Note: the PDK is modified. The flow below ran on IHP SG13G2 with a modified .lib file, in which the cells' delays, pin capacitances and power were randomly rescaled. The results are therefore not those of the original IHP SG13G2. The other PDK files (.lef, .gds, wire RC) are unchanged.

--- src/rtl/reset_seq_pkg.sv ---
// Shared types and helpers for the reset_seq multi-domain reset release sequencer.
package reset_seq_pkg;

  typedef enum logic [2:0] {
    ST_IDLE     = 3'd0,
    ST_ASSERT   = 3'd1,
    ST_ACK_WAIT = 3'd2,
    ST_HOLD     = 3'd3,
    ST_DONE     = 3'd4,
    ST_FAULT    = 3'd5
  } state_t;

  // The counter must hold the larger of the two intervals without wrapping.
  function automatic int cnt_width(input int delay, input int timeout);
    int m;
    m = (delay > timeout) ? delay : timeout;
    return $clog2(m + 1);
  endfunction

endpackage

--- src/rtl/reset_seq_sync_2ff.sv ---
// Single-bit two-flop synchronizer for the asynchronous rdy acknowledgements.
module sync_2ff (
  input  logic i_clk,
  input  logic i_rst,
  input  logic i_d,
  output logic o_q
);

  logic r_meta;
  logic r_sync;

  always_ff @(posedge i_clk or posedge i_rst) begin
    if (i_rst) begin
      r_meta <= 1'b0;
      r_sync <= 1'b0;
    end else begin
      r_meta <= i_d;
      r_sync <= r_meta;
    end
  end

  assign o_q = r_sync;

endmodule

--- src/rtl/reset_seq.sv ---
// Sequenced reset release for STAGES domains with per-stage ack timeout and fault report.
// Optional macro RESET_SEQ_RELOCK_EN: loss of any ack in DONE reruns the whole sequence.
module reset_seq
  import reset_seq_pkg::*;
#(
  parameter int STAGES      = 4,
  parameter int STAGE_DELAY = 1000,
  parameter int TIMEOUT     = 100000
) (
  input  logic                      i_clk,
  input  logic                      i_rst,
  input  logic                      i_req,
  input  logic [STAGES-1:0]         i_rdy,
  output logic [STAGES-1:0]         o_rst_out,
  output logic                      o_done,
  output logic                      o_fault,
  output logic [$clog2(STAGES)-1:0] o_fault_stage,
  output state_t                    o_state
);

  localparam int KW = $clog2(STAGES);
  localparam int CW = cnt_width(STAGE_DELAY, TIMEOUT);
  localparam logic [CW-1:0] DLY_LAST = CW'(STAGE_DELAY - 1);
  localparam logic [CW-1:0] TO_LIM   = CW'(TIMEOUT);
  localparam logic [CW-1:0] CNT_MAX  = '1;
  localparam logic [KW-1:0] K_LAST   = KW'(STAGES - 1);

  // Handshake: i_req is a level (1 = run / stay released, 0 = abort now); each
  // rdy bit is a level ack sampled only while its own stage k is awaited.
  logic [STAGES-1:0] w_rdy_s;

  for (genvar g = 0; g < STAGES; g++) begin : g_sync
    sync_2ff u_sync (
      .i_clk (i_clk),
      .i_rst (i_rst),
      .i_d   (i_rdy[g]),
      .o_q   (w_rdy_s[g])
    );
  end

  state_t            r_state;
  state_t            w_state_nxt;
  logic [KW-1:0]     r_k;
  logic [KW-1:0]     w_k_nxt;
  logic [CW-1:0]     r_cnt;
  logic [CW-1:0]     w_cnt_nxt;
  logic [STAGES-1:0] r_rst_out;
  logic [STAGES-1:0] w_rst_nxt;
  logic              r_done;
  logic              w_done_nxt;
  logic              r_fault;
  logic              w_fault_nxt;
  logic [KW-1:0]     r_fault_stage;
  logic [KW-1:0]     w_fault_stage_nxt;

  always_comb begin
    w_state_nxt       = r_state;
    w_k_nxt           = r_k;
    w_cnt_nxt         = (r_cnt == CNT_MAX) ? r_cnt : r_cnt + CW'(1);
    w_rst_nxt         = '1;
    w_done_nxt        = 1'b0;
    w_fault_nxt       = 1'b0;
    w_fault_stage_nxt = '0;

    case (r_state)
      ST_IDLE: begin
        w_k_nxt   = '0;
        w_cnt_nxt = '0;
        if (i_req) w_state_nxt = ST_ASSERT;
      end
      ST_ASSERT: begin
        if (r_cnt == DLY_LAST) begin
          w_state_nxt = ST_ACK_WAIT;
          w_k_nxt     = '0;
          w_cnt_nxt   = '0;
        end
      end
      ST_ACK_WAIT: begin
        // An ack arriving on the timeout cycle still counts as success.
        if (w_rdy_s[r_k]) begin
          w_state_nxt = (r_k == K_LAST) ? ST_DONE : ST_HOLD;
          w_cnt_nxt   = '0;
        end else if (r_cnt == TO_LIM) begin
          w_state_nxt = ST_FAULT;
        end
      end
      ST_HOLD: begin
        if (r_cnt == DLY_LAST) begin
          w_state_nxt = ST_ACK_WAIT;
          w_k_nxt     = r_k + KW'(1);
          w_cnt_nxt   = '0;
        end
      end
      ST_DONE: begin
        w_cnt_nxt = '0;
`ifdef RESET_SEQ_RELOCK_EN
        if (!(&w_rdy_s)) begin
          w_state_nxt = ST_ASSERT;
          w_k_nxt     = '0;
        end
`endif
      end
      ST_FAULT: begin
        w_cnt_nxt = '0;
      end
      default: begin
        w_state_nxt = ST_IDLE;
      end
    endcase

    if (!i_req && (r_state != ST_IDLE)) begin
      w_state_nxt = ST_IDLE;
      w_k_nxt     = '0;
      w_cnt_nxt   = '0;
    end

    // Outputs are decoded from the next state so they register glitch-free.
    case (w_state_nxt)
      ST_ACK_WAIT, ST_HOLD: begin
        for (int i = 0; i < STAGES; i++) w_rst_nxt[i] = (KW'(i) > w_k_nxt);
      end
      ST_FAULT: begin
        for (int i = 0; i < STAGES; i++) w_rst_nxt[i] = (KW'(i) >= w_k_nxt);
        w_fault_nxt       = 1'b1;
        w_fault_stage_nxt = w_k_nxt;
      end
      ST_DONE: begin
        w_rst_nxt  = '0;
        w_done_nxt = 1'b1;
      end
      default: begin
        w_rst_nxt = '1;
      end
    endcase
  end

  always_ff @(posedge i_clk or posedge i_rst) begin
    if (i_rst) begin
      r_state       <= ST_IDLE;
      r_k           <= '0;
      r_cnt         <= '0;
      r_rst_out     <= '1;
      r_done        <= 1'b0;
      r_fault       <= 1'b0;
      r_fault_stage <= '0;
    end else begin
      r_state       <= w_state_nxt;
      r_k           <= w_k_nxt;
      r_cnt         <= w_cnt_nxt;
      r_rst_out     <= w_rst_nxt;
      r_done        <= w_done_nxt;
      r_fault       <= w_fault_nxt;
      r_fault_stage <= w_fault_stage_nxt;
    end
  end

  assign o_rst_out     = r_rst_out;
  assign o_done        = r_done;
  assign o_fault       = r_fault;
  assign o_fault_stage = r_fault_stage;
  assign o_state       = r_state;

endmodule
--- config.mk ---
export PLATFORM = ihp-sg13g2
export DESIGN_NAME = reset_seq
export DESIGN_NICKNAME = d
export VERILOG_FILES = /design/src/rtl/reset_seq_pkg.sv /design/src/rtl/reset_seq_sync_2ff.sv /design/src/rtl/reset_seq.sv
export SDC_FILE = /design/constraint.sdc
export NUM_CORES = 1
export LEC_CHECK = 0
export BUFFER_PORTS_ARGS = -buffer_cell sg13g2_buf_2
export CAP_MARGIN = 5
export CORE_ASPECT_RATIO = 0.9
export CORE_MARGIN = 25
export CORE_UTILIZATION = 52
export CTS_CLUSTER_DIAMETER = 150
export DETAILED_ROUTE_END_ITERATION = 6
export LIB_FILES = /design/modified/sg13g2_stdcell_typ_1p20V_25C.lib
export MAX_ROUTING_LAYER = Metal4
export PLACE_DENSITY = 0.76
export SYNTH_ARGS = -nofsm -noshare
export SYNTH_HDL_FRONTEND = slang
export SYNTH_HIERARCHICAL = 1
export SYNTH_SLANG_ARGS = --single-unit
--- constraint.sdc ---
create_clock -name i_clk -period 1.05 [get_ports i_clk]
set_input_delay 0.0525 -clock i_clk [delete_from_list [all_inputs] [get_ports i_clk]]
set_output_delay 0.0525 -clock i_clk [all_outputs]
set_load 0.01 [all_outputs]
--- ihp-sg13g2_excerpts/config.mk ---
# Excerpt of ihp-sg13g2/config.mk
# A value set with ?= is a default, which the design's own settings replace.
export DONT_USE_CELLS += \
sg13g2_lgcp_1 \
sg13g2_sighold \
sg13g2_slgcp_1 \
sg13g2_dfrbp_2
export MIN_ROUTING_LAYER    ?= Metal2
export MAX_ROUTING_LAYER    ?= Metal5
--- ihp-sg13g2_excerpts/tech.lef ---
# Excerpt of ihp-sg13g2/lef/sg13g2_tech.lef
LAYER Metal1
  TYPE ROUTING ;
  DIRECTION HORIZONTAL ;
  PITCH 0.42 ;
  WIDTH 0.16 ;
END Metal1
LAYER Metal2
  TYPE ROUTING ;
  DIRECTION VERTICAL ;
  PITCH 0.48 ;
  WIDTH 0.20 ;
END Metal2
LAYER Metal3
  TYPE ROUTING ;
  DIRECTION HORIZONTAL ;
  PITCH 0.42 ;
  WIDTH 0.20 ;
END Metal3
LAYER Metal4
  TYPE ROUTING ;
  DIRECTION VERTICAL ;
  PITCH 0.48 ;
  WIDTH 0.20 ;
END Metal4
LAYER Metal5
  TYPE ROUTING ;
  DIRECTION HORIZONTAL ;
  PITCH 0.42 ;
  WIDTH 0.20 ;
END Metal5
# Excerpt of ihp-sg13g2/lef/sg13g2_stdcell.lef
SITE CoreSite
  CLASS CORE ;
  SIZE 0.48 BY 3.78 ;
END CoreSite
--- ihp-sg13g2_excerpts/setRC.tcl ---
# Excerpt of ihp-sg13g2/setRC.tcl
# kohm/um and pF/um, for estimates until the routed wires are extracted.
set_layer_rc -layer Metal2 -resistance 2.53519E-03 -capacitance 1.69121E-04
set_layer_rc -layer Metal3 -resistance 1.54329E-03 -capacitance 1.82832E-04
set_layer_rc -layer Metal4 -resistance 6.31424E-04 -capacitance 1.66454E-04
set_layer_rc -layer Metal5 -resistance 6.84051E-04 -capacitance 8.57431E-05
set_wire_rc -signal -resistance 2.07259E-03 -capacitance 1.73072E-04
set_wire_rc -clock -resistance 2.48603E-03 -capacitance 1.44812E-04
--- ihp-sg13g2_excerpts/modified/cells.lib ---
/* Modified .lib (not the original IHP SG13G2 values) */
/* An excerpt, not the whole library; the values are the modified ones that the flow read. It holds,
   for a selection of cell families, the type with the most instances after synthesis of the first
   run. It also covers part of the worst setup path after synthesis of the first run. Some of that
   path's arcs have their delay table, with only the index points near the path's slews and loads.
   The other tables are samples, cut to their first index points. Everything else is left out. */
/* /design/modified/sg13g2_stdcell_typ_1p20V_25C.lib (modified) */
library (sg13g2_stdcell_typ_1p20V_25C) {
  delay_model : table_lookup;
  capacitive_load_unit (1,pf);
  leakage_power_unit : "1pW";
  time_unit : "1ns";
  voltage_unit : "1V";
  input_threshold_pct_fall : 50;
  input_threshold_pct_rise : 50;
  nom_voltage : 1.2;
  output_threshold_pct_fall : 50;
  output_threshold_pct_rise : 50;
  slew_lower_threshold_pct_fall : 20;
  slew_lower_threshold_pct_rise : 20;
  slew_upper_threshold_pct_fall : 80;
  slew_upper_threshold_pct_rise : 80;
  power_lut_template (POWER_7x7ds1) {
    variable_1 : input_transition_time;
    variable_2 : total_output_net_capacitance;
  }
  lu_table_template (TIMING_DELAY_7x7ds1) {
    variable_1 : input_net_transition;
    variable_2 : total_output_net_capacitance;
  }
  power_lut_template (passive_POWER_7x1ds1) {
    variable_1 : input_transition_time;
  }
  cell (sg13g2_a21oi_1) {
    area : 9.072;
    cell_leakage_power : 227.809;
    pin (Y) {
      direction : "output";
      function : "!((A1*A2)+B1)";
      timing () {
        related_pin : "A1";
        timing_sense : negative_unate;
        timing_type : combinational;
        cell_rise (TIMING_DELAY_7x7ds1) {
          index_1 ("0.0186, 0.0966");
          index_2 ("0.001, 0.0234, 0.039");
          values ( \
            "0.0398737, 0.151898, 0.228426", \
            "0.0617506, 0.179488, 0.256376" \
          );
        }
      }
      internal_power () {
        related_pin : "B1";
        rise_power (POWER_7x7ds1) {
          index_1 ("0.0186, 0.0966");
          index_2 ("0.001, 0.0234, 0.039");
          values ( \
            "0.00302055, 0.00362321, 0.00356762", \
            "0.00294049, 0.00328801, 0.00335271" \
          );
        }
      }
    }
    pin (A1) {
      direction : "input";
      capacitance : 0.00232072;
    }
    pin (A2) {
      direction : "input";
      capacitance : 0.00234811;
    }
    pin (B1) {
      direction : "input";
      capacitance : 0.00221628;
    }
  }
  cell (sg13g2_and3_1) {
    area : 12.7008;
    pin (X) {
      direction : "output";
      function : "(A*B*C)";
      timing () {
        related_pin : "B";
        timing_sense : positive_unate;
        timing_type : combinational;
        cell_rise (TIMING_DELAY_7x7ds1) {
          index_1 ("0.0186, 0.0966, 0.174");
          index_2 ("0.001, 0.0234");
          values ( \
            "0.0981138, 0.172826", \
            "0.128483, 0.203909", \
            "0.15103, 0.228105" \
          );
        }
      }
    }
    pin (A) {
      direction : "input";
      capacitance : 0.00210465;
    }
    pin (B) {
      direction : "input";
      capacitance : 0.00208696;
    }
    pin (C) {
      direction : "input";
      capacitance : 0.00209366;
    }
  }
  cell (sg13g2_and4_1) {
    area : 14.5152;
    cell_leakage_power : 179.253;
    pin (X) {
      direction : "output";
      function : "(A*B*C*D)";
    }
    pin (A) {
      direction : "input";
      capacitance : 0.00196691;
    }
    pin (B) {
      direction : "input";
      capacitance : 0.00207151;
    }
    pin (C) {
      direction : "input";
      capacitance : 0.00206769;
    }
    pin (D) {
      direction : "input";
      capacitance : 0.00207429;
    }
  }
  cell (sg13g2_buf_4) {
    area : 14.5152;
    cell_leakage_power : 445.307;
    pin (X) {
      direction : "output";
      function : "A";
      timing () {
        related_pin : "A";
        timing_sense : positive_unate;
        timing_type : combinational;
        cell_rise (TIMING_DELAY_7x7ds1) {
          index_1 ("0.0186, 0.0966");
          index_2 ("0.001, 0.0936, 0.156");
          values ( \
            "0.0545643, 0.112783, 0.14668", \
            "0.0866727, 0.145803, 0.179523" \
          );
        }
      }
    }
    pin (A) {
      direction : "input";
      capacitance : 0.0039613;
    }
  }
  cell (sg13g2_dfrbpq_1) {
    area : 48.9888;
    cell_leakage_power : 581.988;
    pin (Q) {
      direction : "output";
      function : "IQ";
      timing () {
        related_pin : "CLK";
        timing_sense : non_unate;
        timing_type : rising_edge;
        cell_rise (TIMING_DELAY_7x7ds1) {
          index_1 ("0.0186, 0.0966, 0.174");
          index_2 ("0.001, 0.0234");
          values ( \
            "0.0844085, 0.11964", \
            "0.104697, 0.140239", \
            "0.118558, 0.154035" \
          );
        }
      }
    }
    pin (CLK) {
      direction : "input";
      capacitance : 0.00301895;
      internal_power () {
        rise_power (passive_POWER_7x1ds1) {
          index_1 ("0.0186, 0.0966, 0.174");
          values ( \
            "0.012041, 0.0116199, 0.0116487" \
          );
        }
      }
    }
    pin (D) {
      direction : "input";
      capacitance : 0.00154739;
    }
    pin (RESET_B) {
      direction : "input";
      capacitance : 0.00554446;
    }
    ff (IQ,IQN) {
      clear : "RESET_B'";
      clocked_on : "CLK";
      next_state : "D";
    }
  }
  cell (sg13g2_inv_1) {
    area : 5.4432;
    cell_leakage_power : 117.186;
    pin (Y) {
      direction : "output";
      function : "!(A)";
      timing () {
        related_pin : "A";
        timing_sense : negative_unate;
        timing_type : combinational;
        cell_rise (TIMING_DELAY_7x7ds1) {
          index_1 ("0.0186, 0.0966, 0.174");
          index_2 ("0.001, 0.0234");
          values ( \
            "0.0111049, 0.0458443", \
            "0.02151, 0.0687847", \
            "0.026708, 0.0869562" \
          );
        }
      }
      internal_power () {
        related_pin : "A";
        rise_power (POWER_7x7ds1) {
          index_1 ("0.0186, 0.0966, 0.174");
          index_2 ("0.001, 0.0234");
          values ( \
            "0.00241421, 0.00310452", \
            "0.00241349, 0.00272025", \
            "0.00270523, 0.00263169" \
          );
        }
      }
    }
    pin (A) {
      direction : "input";
      capacitance : 0.00237998;
    }
  }
  cell (sg13g2_mux2_1) {
    area : 18.144;
    cell_leakage_power : 246.339;
    pin (X) {
      direction : "output";
      function : "(!S*A0)+(S*A1)";
      timing () {
        related_pin : "A0";
        timing_sense : positive_unate;
        timing_type : combinational;
        cell_rise (TIMING_DELAY_7x7ds1) {
          index_1 ("0.0186, 0.0966");
          index_2 ("0.001, 0.0234, 0.039");
          values ( \
            "0.0482127, 0.0913093, 0.118398", \
            "0.0698852, 0.113185, 0.140333" \
          );
        }
      }
    }
    pin (A0) {
      direction : "input";
      capacitance : 0.00214102;
    }
    pin (A1) {
      direction : "input";
      capacitance : 0.00222115;
    }
    pin (S) {
      direction : "input";
      capacitance : 0.00388874;
    }
  }
  cell (sg13g2_nand2_1) {
    area : 7.2576;
    cell_leakage_power : 155.179;
    pin (Y) {
      direction : "output";
      function : "!(A*B)";
    }
    pin (A) {
      direction : "input";
      capacitance : 0.00239532;
    }
    pin (B) {
      direction : "input";
      capacitance : 0.00247184;
    }
  }
  cell (sg13g2_nand2b_2) {
    area : 14.5152;
    pin (Y) {
      direction : "output";
      function : "!(!A_N*B)";
      timing () {
        related_pin : "B";
        timing_sense : negative_unate;
        timing_type : combinational;
        cell_fall (TIMING_DELAY_7x7ds1) {
          index_1 ("0.0186, 0.0966");
          index_2 ("0.001, 0.0468");
          values ( \
            "0.0250218, 0.117477", \
            "0.044179, 0.155042" \
          );
        }
      }
    }
    pin (A_N) {
      direction : "input";
      capacitance : 0.00182573;
    }
    pin (B) {
      direction : "input";
      capacitance : 0.004661;
    }
  }
  cell (sg13g2_nor2_1) {
    area : 7.2576;
    cell_leakage_power : 78.7773;
    pin (Y) {
      direction : "output";
      function : "!(A+B)";
    }
    pin (A) {
      direction : "input";
      capacitance : 0.00288865;
    }
    pin (B) {
      direction : "input";
      capacitance : 0.00277311;
    }
  }
  cell (sg13g2_nor2_2) {
    area : 10.8864;
    pin (Y) {
      direction : "output";
      function : "!(A+B)";
      timing () {
        related_pin : "A";
        timing_sense : negative_unate;
        timing_type : combinational;
        cell_rise (TIMING_DELAY_7x7ds1) {
          index_1 ("0.0966, 0.174");
          index_2 ("0.001, 0.0234, 0.039");
          values ( \
            "0.0552007, 0.12047, 0.161085", \
            "0.0656396, 0.141442, 0.184426" \
          );
        }
      }
    }
    pin (A) {
      direction : "input";
      capacitance : 0.00551315;
    }
    pin (B) {
      direction : "input";
      capacitance : 0.0053241;
    }
  }
  cell (sg13g2_o21ai_1) {
    area : 9.072;
    cell_leakage_power : 173.497;
    pin (Y) {
      direction : "output";
      function : "!((A1+A2)*B1)";
      timing () {
        related_pin : "A1";
        timing_sense : negative_unate;
        timing_type : combinational;
        cell_rise (TIMING_DELAY_7x7ds1) {
          index_1 ("0.0186, 0.0966, 0.174");
          index_2 ("0.001, 0.0234");
          values ( \
            "0.035426, 0.118522", \
            "0.0505346, 0.135697", \
            "0.0603585, 0.150395" \
          );
        }
      }
    }
    pin (A1) {
      direction : "input";
      capacitance : 0.00266352;
    }
    pin (A2) {
      direction : "input";
      capacitance : 0.00263907;
    }
    pin (B1) {
      direction : "input";
      capacitance : 0.00253561;
    }
  }
  cell (sg13g2_or2_1) {
    area : 9.072;
    cell_leakage_power : 170.045;
    pin (X) {
      direction : "output";
      function : "(A+B)";
      timing () {
        related_pin : "A";
        timing_sense : positive_unate;
        timing_type : combinational;
        cell_rise (TIMING_DELAY_7x7ds1) {
          index_1 ("0.0186, 0.0966");
          index_2 ("0.001, 0.0234");
          values ( \
            "0.0484754, 0.105213", \
            "0.0804361, 0.137624" \
          );
        }
      }
    }
    pin (A) {
      direction : "input";
      capacitance : 0.00224656;
    }
    pin (B) {
      direction : "input";
      capacitance : 0.00209038;
    }
  }
  cell (sg13g2_xnor2_1) {
    area : 14.5152;
    cell_leakage_power : 185.029;
    pin (Y) {
      direction : "output";
      function : "!(A^B)";
      timing () {
        related_pin : "A";
        timing_sense : non_unate;
        timing_type : combinational;
        cell_rise (TIMING_DELAY_7x7ds1) {
          index_1 ("0.0186, 0.0966, 0.174");
          index_2 ("0.001, 0.0234");
          values ( \
            "0.0364454, 0.124898", \
            "0.0548983, 0.146451", \
            "0.0663616, 0.165066" \
          );
        }
      }
    }
    pin (A) {
      direction : "input";
      capacitance : 0.004385;
    }
    pin (B) {
      direction : "input";
      capacitance : 0.00396888;
    }
  }
}
Results with the modified .lib:
# --- The excerpt's cells in the synthesized netlist of the first run ---
synth_cells_by_type:
  columns: ["cell", "count", "total_area_um2"]
  rows:
  - ["dfrbpq_1", 38, 1861.6]
  - ["a21oi_1", 25, 226.8]
  - ["inv_1", 19, 103.4]
  - ["nand2_1", 14, 101.6]
  - ["o21ai_1", 10, 90.7]
  - ["nor2_1", 10, 72.6]
  - ["xnor2_1", 6, 87.1]
  - ["mux2_1", 4, 72.6]
  - ["and4_1", 4, 58.1]
  - ["or2_1", 4, 36.3]
  - ["and3_1", 3, 38.1]
  - ["buf_4", 2, 29.0]
  - ["nand2b_2", 1, 14.5]
  - ["nor2_2", 1, 10.9]
  - ["other types (20)", 57, 616.8]
  - ["all cells", 198, 3420.1]

# --- Slew, load and delay along the worst setup path after synthesis of the first run ---
# OpenSTA, ideal clock, no wires.
synth_launch:
  kind: "reg-to-reg"
  launch_clock_arrival_ns: 0.0000
synth_arcs:
  columns: ["cell", "pins", "edges", "input_transition_ns", "load_pF", "cell_delay_ns"]
  rows:
  - ["dfrbpq_1", "CLK->Q", "rise->rise", 0.0000, 0.0136, 0.0994]
  - ["and3_1", "B->X", "rise->rise", 0.0354, 0.0041, 0.1151]
  - ["buf_4", "A->X", "rise->rise", 0.0362, 0.0225, 0.0754]
  - ["nand4_1", "C->Y", "rise->fall", 0.0309, 0.0095, 0.1374]
  - ["nor2_2", "A->Y", "fall->rise", 0.1276, 0.0062, 0.0754]
  - ["and2_2", "B->X", "rise->rise", 0.0480, 0.0106, 0.1143]
  - ["and3_2", "C->X", "rise->rise", 0.0404, 0.0108, 0.1510]
  - ["nand2b_2", "B->Y", "rise->fall", 0.0484, 0.0131, 0.0586]
  - ["buf_4", "A->X", "fall->fall", 0.0510, 0.0234, 0.0721]
  - ["a21oi_1", "A1->Y", "fall->rise", 0.0259, 0.0015, 0.0446]
synth_path_end:
  arrival_time_ns: 0.9433
  t_required_ns: 0.9835
  setup_slack_ns: 0.0401

Results with the modified .lib:
==> results of run 1 <==
## power by group through the flow
stage	Sequential, W	Clock [W]	Combinational [W]
finish	0.00217	0.000702	0.000148
global route	0.00217	0.000794	0.000161
floorplan	0.00219	0	0.0000899
CTS	0.00217	0.000727	0.000141
detailed placement	0.00219	0	0.000132
global placement	0.00219	0	0.000129
## state kept, by name, summed over array words and instances (netlist names)
signal and count:
o_fault 1, r_cnt 17, g_sync.u_sync/o_q 4, o_state 3, o_fault_stage 2, r_k 2, o_done 1, o_rst_out 4
g_sync.u_sync/r_meta 4
## layer usage
| metal | share of wire, % | up-vias | track usage, % |
|---|---|---|---|
| Metal1 | - | 821 | - |
| Metal5 | 0 | - | - |
| Metal3 | 45 | 42 | 8.04 |
| Metal2 | 52 | 710 | 11.2 |
| Metal4 | 2.8 | 0 | 0 |
## metrics by stage
stage	TNS [ps]	area (µm²)	hold slack, ps	utilization (%)	std cells
5_1_grt	-62.2	4020	1.39	65.9	255
3_3_place_gp	0	3670	101	60.2	230
4_1_cts	0	3880	12.9	63.7	245
2_1_floorplan	0	3420	69.9	-	198
3_5_place_dp	0	3670	102	60.2	230
6_report	0	4020	22.4	65.9	255
## cell families (layout without fill, tap and decap cells)
kind of cell / count (synthesis) / after routing / share of synthesized area [%]
xor+xnor: 10 / 10 / 4.24
flops: 38 / 38 / 54.4
buf+inv: 27 / 84 / 5.15
simple gates: 73 / 73 / 20.4
mux: 5 / 5 / 2.71
compound gates: 45 / 45 / 13.0
## timing repair
action                     CTS  global route
resized for setup            0            15
hold buffers                 4             0
setup buffers                0            10
hold endpoints to repair     4             0
setup endpoints to repair    0            25
## path summary, 6_finish.rpt
path	from	end	slack, ps
max	r_cnt[0]$_DFF_PP0_	o_rst_out[3]$_DFF_PP1_	50
min	i_rst	g_sync[0].u_sync/o_q$_DFF_PP0_	20
max reg2reg	r_cnt[0]$_DFF_PP0_	o_rst_out[3]$_DFF_PP1_	50
min reg2reg	g_sync[0].u_sync/r_meta$_DFF_PP0_	g_sync[0].u_sync/o_q$_DFF_PP0_	100
max in group asynchronous	i_rst	o_fault_stage[0]$_DFF_PP0_	650
min in group i_clk	i_req	o_state[0]$_DFF_PP0_	50
## synth_stat cells, drive strengths merged
master / count / area share [%]
dfrbpq: 38 / 54
a21oi: 25 / 6.6
inv: 23 / 3.9
nand2: 14 / 3.0
nor2: 11 / 2.4
o21ai: 10 / 2.7
nand2b: 8 / 2.3
nor2b: 6 / 1.6
xnor2: 6 / 2.5
a21o: 5 / 1.9
and2: 5 / 1.4
mux2: 5 / 2.7
nand3: 5 / 1.3
nand4: 5 / 1.6
or2: 5 / 1.4
and3: 4 / 1.5
and4: 4 / 1.7
buf: 4 / 1.3
xor2: 4 / 1.7
a221oi: 3 / 1.3
nor4: 3 / 1.3
a22oi: 2 / 0.63
nand3b: 1 / 0.37
nor3: 1 / 0.27
or3: 1 / 0.37
## critical path: stages (launching register included)
cell and delay (ps):
dfrbpq_1 120, and3_2 160, buf_2 90, and4_1 160, and2_2 120, nand2_1 50, a21o_1 130, inv_1 30
nand2_1 50, o21ai_1 40
## cell type report
| class | instances | area, µm² |
|---|---|---|
| clock buffers | 11 | 149 |
| fillers | 302 | 2080 |
| inverters | 23 | 132 |
| multi-input cells | 133 | 1430 |
| flip-flops and latches | 38 | 1870 |
| repair buffers | 50 | 446 |
==> results.yml, run 1 <==
sta:
  drv_fanout: 0
  worst_clock_skew_ps: 5.30
  maxSlewViolCount: 0
  final-setup-viol-count: 0
  period_share_pct: 95.6
  layout_setup_ws_ps: 46.2
  final-hold-violation-count: 0
  timing.fmax_mhz: 996
  slew_headroom_pct: 91.6
  fin_crit_ps: 1000
  worst_slew_pin_slew_ps: 211
critical_path:
  end_kind: "flop"
  critical_path.max_fanout: 6
  worstRegToRegCells: 9
  startpoint_type: "flop"
  arrival_ps: 1110
  required_ps: 1160
  critical_path_class: "flop to flop"
cells_and_area:
  antenna_cells: 0
  final_common_cell: "dfrbpq_1"
  mostFrequentLayoutCells: "35 x dfrbpq_1, 24 x buf_2, 23 x buf_1"
  nets: 262
  drive_gt1_share_pct: 22.4
  syn2layout_area_growth_pct: 17.6
min_path:
  hp-class: "input pin to async pin"
clock_tree:
  clock_sinks: 38
  clkTransAtPathRegs_ps: 30
  cts_tree: "done"
  clockBufferDepth: 2
  cts_buffers: 9
  clock_latency_ps: 170
  cts_max_level: 3
  cts_root_buf: "buf_4"
floorplan:
  pin_count: 18
  die_y_um: 127
  start_util_pct: 56.1
  num_rows: 19
  dieArea_mm2: 0.0172
  die-width_um: 135
  tap_cells: 0
  core_mm2: 0.00610
logic_synthesis:
  synthesis.area_mm2: 0.00342
  seq_area_frac_synth_pct: 54.4
  synth_fp_nets: 205
  syn_inst: 198
  synth-seq-cells: 38
  synthDistinctLibCells: 34
  ys_warn_count: 7
  avgSynthCellArea_um2: 17.3
grt:
  grt_pass1_wl_mm: 8.86
  grt_pass1_vias: 1538
  grt_antenna_before_repair: 0
  groute.usage.overall_pct: 6.54
  grt_max_degree: 9
  grt_overflow: 0
power_and_ir_drop:
  seqPwrFrac_pct: 71.9
  power_report.internal_total_w: 0.00260
  power_w: 0.00302
  clkPwrFrac_pct: 23.2
  swShare_pct: 14.2
  power_density_mw_per_mm2: 752
  power.net_switching_w: 0.000428
  leakage_nw: 164
  peakVddDrop_uv: 6680
  pwr-share-comb_pct: 4.9
routing:
  wl_per_cell_um: 22.7
  via_per_inst: 6.17
  drt-metal2-wl_mm: 3.03
  drt_iter0_markers: 99
  drc: 0
  drt-pass1-iter-count: 4
  dr_wl_metal3_mm: 2.60
  vias: 1573
  ant_nets: 0
  drt-total-wl_mm: 5.79
  dr_wl_metal4_um: 162
place:
  dp_hpwl_mm: 4.10
  pre_cts_slack_ps: 1.37
  gp_congestion: 0.598
  portBuffers: 17
run:
  cap_violations: 0
run_status:
  outcome: "completed"
Power figures use the tool's default switching activity.
==> run 2, diff against run 1 <==
Settings changed: ABC_AREA from default to 1, CELL_PAD_IN_SITES_DETAIL_PLACEMENT from default to 0, CELL_PAD_IN_SITES_GLOBAL_PLACEMENT from default to 1, CORE_UTILIZATION 52 to 41, PLACE_DENSITY 0.76 to default, PLACE_DENSITY_LB_ADDON from default to 0.1.
Results with the modified .lib:
==> run 2 against run 1 <==
Total power up 12%; maximum frequency down 2.7%; largest power group unchanged; wire length up 4.9%; critical path type unchanged; critical endpoint is now r_cnt[6]$_DFF_PP0_; worst setup slack worse by 28 ps; synthesized cell count up 33%.
==> results.yml, run 2 <==
sta:
  rsz0062_at_grt: "yes"
  fin_crit_ps: 1030
  hold_slack_ps: 25.2
  timing.fmax_mhz: 969
  slew_headroom_pct: 91.4
  fin_setup_tns_ps: 0
  maxSlewViolCount: 0
  worst_slew_pin_slew_ps: 215
  worst_clock_skew_ps: 4.74
  drv_fanout: 0
  final-setup-viol-count: 0
  period_share_pct: 98.2
  final-hold-violation-count: 0
grt:
  grt_pass1_vias: 1726
  groute.usage.overall_pct: 5.85
  grt_overflow: 0
  grt_antenna_before_repair: 0
  grt_pass1_wl_mm: 9.68
  grt_max_degree: 9
place:
  portBuffers: 17
  placed_area_mm2: 0.00386
  dp_hpwl_mm: 4.59
  gp_congestion: 0.591
critical_path:
  arrival_ps: 1140
  crit_top_cell: "nor3_2"
  critical_path_class: "flop to flop"
  slowest_stage: "nand4_1"
  cp-startpoint: "r_cnt[1]$_DFF_PP0_"
  required_ps: 1160
  r2r-start: "r_cnt[1]$_DFF_PP0_"
  crit_chain: "nand2_2 > nor3_2 > nand3_1 > nor3_2 > nand4_1 > nor2_2 > buf_8 > o21ai_1 > inv_1"
  critical_path.max_fanout: 8
  r2r-end: "r_cnt[6]$_DFF_PP0_"
  worstRegToRegCells: 9
  end_kind: "flop"
  r2r_slack_ps: 20
  endpoint: "r_cnt[6]$_DFF_PP0_"
  startpoint_type: "flop"
  critPathMaxStageDelay_ps: 160
power_and_ir_drop:
  leakage_nw: 294
  power_density_mw_per_mm2: 818
  power.net_switching_w: 0.000612
  clkPwrFrac_pct: 20.7
  power_w: 0.00340
  power_report.internal_total_w: 0.00278
  swShare_pct: 18.0
  pwr-share-comb_pct: 12.9
  peakVddDrop_uv: 7320
  seqPwrFrac_pct: 66.4
floorplan:
  die_y_um: 139
  tap_cells: 0
  core_mm2: 0.00855
  dieArea_mm2: 0.0208
  pin_count: 18
  num_rows: 23
  start_util_pct: 42.5
  die-width_um: 149
clock_tree:
  cts_buffers: 9
  clockBufferDepth: 2
  clock_sinks: 38
  cts_tree: "done"
  clkTransAtPathRegs_ps: 30
  cts_max_level: 3
  clock_latency_ps: 170
  cts_root_buf: "buf_4"
routing:
  vias: 1648
  drt-pass1-iter-count: 4
  drt-total-wl_mm: 6.07
  via_per_inst: 5.25
  wl_per_cell_um: 19.3
  drt_iter0_markers: 117
  drc: 0
  ant_nets: 0
cells_and_area:
  utilization_pct: 48.5
  largest_reg_flops: 17
  antenna_cells: 0
  post-route-cell-area_mm2: 0.00415
  nets: 321
  fillers: 539
  largest_register: "r_cnt"
  drive_gt1_share_pct: 13.1
  final_common_cell: "inv_1"
  syn2layout_area_growth_pct: 14.2
  mostFrequentLayoutCells: "73 x inv_1, 47 x o21ai_1, 40 x nand2_1"
logic_synthesis:
  synth_fp_nets: 270
  synth-seq-cells: 38
  synthDistinctLibCells: 19
  avgSynthCellArea_um2: 13.8
  yosys.area.top_type: "dfrbpq_1"
  synthFlopType: "dfrbpq_1"
  yosys-top-cells-count: "73 x inv_1, 47 x o21ai_1, 40 x nand2_1"
  synth.area.top_cells: "dfrbpq_1 51%, o21ai_1 12%, inv_1 11%, nand2_1 8.0%, xnor2_1 4.0%"
  syn_inst: 263
  ys_warn_count: 7
  yosys.cell_count.top_type: "inv_1"
  yosys.area.top_type_share_pct: 51.2
  seq_area_frac_synth_pct: 51.2
  synthesis.area_mm2: 0.00364
run_status:
  outcome: "completed"
run:
  cap_violations: 0
min_path:
  hp-class: "input pin to async pin"
## run 2: critical path, delay by kind of cell, from the launching register on
kind            cells  cell delay [ps]
compound gates      1               30
buf+inv             2              110
flops               1              100
simple gates        6              740
## run 2: power groups by stage
stage | Sequential (W) | Clock (W) | Combinational (W)
floorplan | 0.00227 | 0 | 0.000293
global placement | 0.00227 | 0 | 0.000426
detailed placement | 0.00227 | 0 | 0.000419
CTS | 0.00225 | 0.000731 | 0.000431
global route | 0.00226 | 0.000794 | 0.000497
finish | 0.00226 | 0.000704 | 0.000437
## run 2: cell families (layout without fill, tap and decap cells)
logic type	count (synthesis)	count (layout)	synth area share, %
flip-flops	38	38	51.2
XOR/XNOR	13	13	5.19
AND/OR/NAND/NOR	85	85	19.0
buffers and inverters	79	130	12.6
AO/OA/AOI/OAI	48	48	12.1
## run 2: per-layer routing
metal / track usage [%] / vias up / wire length (µm)
Metal5: - / - / 0
Metal1: - / 926 / -
Metal4: 0 / 0 / 73
Metal3: 7.91 / 9 / 3140
Metal2: 9.07 / 713 / 2860
## run 2: worst min path at each step
stage,end,from
4_1_cts,g_sync[0].u_sync/r_meta$_DFF_PP0_,i_rst
3_5_place_dp,g_sync[3].u_sync/o_q$_DFF_PP0_,g_sync[3].u_sync/r_meta$_DFF_PP0_
5_1_grt,g_sync[0].u_sync/o_q$_DFF_PP0_,i_rst
2_1_floorplan,g_sync[0].u_sync/r_meta$_DFF_PP0_,i_rdy[0]
3_3_place_gp,g_sync[0].u_sync/o_q$_DFF_PP0_,g_sync[0].u_sync/r_meta$_DFF_PP0_
6_report,g_sync[3].u_sync/o_q$_DFF_PP0_,i_rst
## run 2: per-stage QoR
step,setup slack [ps],instances
final,18.5,314
after global routing,-132,314
after CTS,17.5,306
after detailed placement,31.1,291
after global placement,93.1,291
after floorplan,152,263
## run 2: layout make-up
| cell class | count | area [µm²] | share of cell area [%] |
|---|---|---|---|
| flip-flops and latches | 38 | 1860 | 44.9 |
| repair buffers | 41 | 381 | 9.18 |
| multi-input cells | 146 | 1320 | 31.9 |
| inverters | 78 | 434 | 10.4 |
| clock buffers | 11 | 149 | 3.58 |
## run 2: timing repair
action | in CTS | in global routing
endpoints found under the setup margin | 0 | 20
hold endpoints to repair | 4 | 0
hold buffers | 4 | 0
resized for setup | 0 | 5
setup buffers | 0 | 8
==> run 3, diff against run 2 <==
Settings changed: CORE_UTILIZATION 41 to 49, RECOVER_POWER from default to 100, SYNTH_HIERARCHICAL 1 to default.
Clock period 1.05 ns to 1.3 ns, I/O delays scaled along.
Results with the modified .lib:
==> run 3 against run 2 <==
Wire length down 13%; cell count down 5.1%; synthesized area shrank 1.3%; worst setup slack better by 180 ps; register-to-register slack improved by 180 ps; via count decreased by 4.9%; critical path depth unchanged; first-iteration DRC count is 44% lower; hold slack better by 52 ps; clock power is 21% lower; synthesized cell count is 1.9% lower; count of clock-buffer cells in the layout unchanged; critical path type unchanged.
==> results.yml, run 3 <==
run_status:
  outcome: "completed"
critical_path:
  critical_path.max_fanout: 8
  worst-path-stages: 9
  slowest_stage: "nand4_1"
  critical_path_class: "flop to flop"
  r2r-start: "r_cnt[0]$_DFF_PP0_"
  critPathMaxStageDelay_ps: 150
  required_ps: 1410
  r2r-end: "r_cnt[8]$_DFF_PP0_"
  cp-startpoint: "r_cnt[0]$_DFF_PP0_"
  endpoint: "r_cnt[8]$_DFF_PP0_"
  crit_chain: "nand2_1 > nor3_1 > nand4_1 > nor3_2 > nand3_1 > nor2_2 > buf_2 > o21ai_1 > inv_1"
  path_delay_family: "simple AND/OR/NAND/NOR gates"
  end_kind: "flop"
  arrival_ps: 1210
  cp_num_buf_inv: 2
  r2r_slack_ps: 190
  worstRegToRegCells: 9
  startpoint_type: "flop"
power_and_ir_drop:
  power_density_mw_per_mm2: 680
  power_w: 0.00270
  peakVddDrop_uv: 5180
  leakage_nw: 217
sta:
  maxSlewViolCount: 0
  final-hold-violation-count: 0
  rsz0062_at_grt: "no"
  slew_headroom_pct: 92.8
  drv_fanout: 0
  period_share_pct: 85.1
  layout_setup_ws_ps: 194
  timing.fmax_mhz: 904
  fin_setup_tns_ps: 0
  worst_slew_pin_slew_ps: 180
  worst_clock_skew_ps: 3.00
  final-setup-viol-count: 0
  fin_crit_ps: 1110
cells_and_area:
  antenna_cells: 0
  syn2layout_area_growth_pct: 10.6
  stdcell_count: 298
  largest_register: "r_cnt"
  drive_gt1_share_pct: 8.39
  final_common_cell: "inv_1"
  nets: 305
  mostFrequentLayoutCells: "76 x inv_1, 45 x o21ai_1, 38 x dfrbpq_1"
  largest_reg_flops: 17
logic_synthesis:
  synthDistinctLibCells: 19
  synth-seq-cells: 38
  yosys.area.top_type: "dfrbpq_1"
  synth_compound_area_share_pct: 12.2
  synth_comb_area_leader: "simple AND/OR/NAND/NOR gates"
  seq_area_frac_synth_pct: 51.9
  muxShareOfSynthArea_pct: 0
  syn_inst: 258
  synth.area.top_cells: "dfrbpq_1 52%, inv_1 12%, o21ai_1 11%, nand2_1 6.7%, xnor2_1 4.4%"
  synthesis.area_mm2: 0.00359
  synthFlopType: "dfrbpq_1"
  avgSynthCellArea_um2: 13.9
  yosys.cell_count.top_type: "inv_1"
  synth_fp_nets: 265
  yosys.area_share.simple_pct: 18.3
  yosys-top-cells-count: "76 x inv_1, 45 x o21ai_1, 38 x dfrbpq_1"
  synth_xor_area_share_pct: 4.45
  ys_warn_count: 1
  yosys.area.top_type_share_pct: 51.9
floorplan:
  start_util_pct: 50.4
  dieArea_mm2: 0.0184
  die_y_um: 131
  die-width_um: 140
  core_mm2: 0.00713
  tap_cells: 0
  num_rows: 21
  pin_count: 18
place:
  gp_congestion: 0.624
  pre_cts_slack_ps: 280
  dp_hpwl_mm: 4.22
  portBuffers: 17
  dp_cells: 283
routing:
  drt-metal2-wl_mm: 2.55
  drt-pass1-iter-count: 4
  dr_wl_metal4_um: 23
  drc: 0
  vias: 1568
  topRoutingLayerUsed: "Metal4"
  ant_nets: 0
  drt-total-wl_mm: 5.30
  drt_iter0_markers: 65
  via_per_inst: 5.26
  dr_wl_metal3_mm: 2.73
  wl_per_cell_um: 17.8
clock_tree:
  cts_root_buf: "buf_4"
  clock_sinks: 38
  cts_tree: "done"
  clock_latency_ps: 170
  cts_resized: 0
  clockBufferDepth: 2
  cts_buffers: 9
  cts_max_level: 3
  clkTransAtPathRegs_ps: 30
grt:
  grt_pass1_wl_mm: 9.16
  grt_pass1_vias: 1652
  grt_max_degree: 9
  grt_overflow: 0
  grt_antenna_before_repair: 0
  groute.usage.overall_pct: 6.10
min_path:
  hp-class: "input pin to async pin"
run:
  cap_violations: 0
==> run 3: how the worst min path moves through the flow <==
stage,depth (start not counted),end,slack [ps]
2_1_floorplan,0,g_sync[0].u_sync.r_meta$_DFF_PP0_,80
3_3_place_gp,0,g_sync[0].u_sync.o_q$_DFF_PP0_,100
3_5_place_dp,0,g_sync[2].u_sync.o_q$_DFF_PP0_,100
4_1_cts,2,g_sync[0].u_sync.r_meta$_DFF_PP0_,80
5_1_grt,2,g_sync[0].u_sync.r_meta$_DFF_PP0_,70
6_report,2,g_sync[0].u_sync.r_meta$_DFF_PP0_,80
==> run 3: routing by layer <==
metal / global-route usage, % / vias to the layer above
Metal5: - / -
Metal4: 0 / 0
Metal3: 8.00 / 8
Metal2: 9.72 / 672
Metal1: - / 888
==> run 3: layout make-up <==
cell class                      count  area [µm²]
Fill cell                         430        3160
Clock buffer                       11         149
Inverter                           81         450
Sequential cell                    38        1860
Timing Repair Buffer               30         267
Multi-Input combinational cell    138        1240
==> run 3: logic make-up after synthesis <==
family / count (synthesis)
compound gates: 48
xor+xnor: 11
buf+inv: 82
flops: 38
simple gates: 79
==> run 3: what timing repair did <==
action,in CTS,in global routing
endpoints found under the hold margin,4,0
endpoints found under the setup margin,0,0
hold buffers,4,0
setup buffers,0,0
==> run 3: where the power goes <==
group | internal, W | switching, W
Sequential | 0.00180 | 0.0000232
Combinational | 0.000150 | 0.000175
Clock | 0.000295 | 0.000259
==> run 3: per-stage QoR <==
step	util, %	area [µm²]	hold slack, ps
after floorplan	-	3590	82.4
after global placement	53.2	3790	98.4
after detailed placement	53.2	3790	98.4
after CTS	56.2	4000	77.7
after global routing	55.7	3970	70.5
final	55.7	3970	77.5
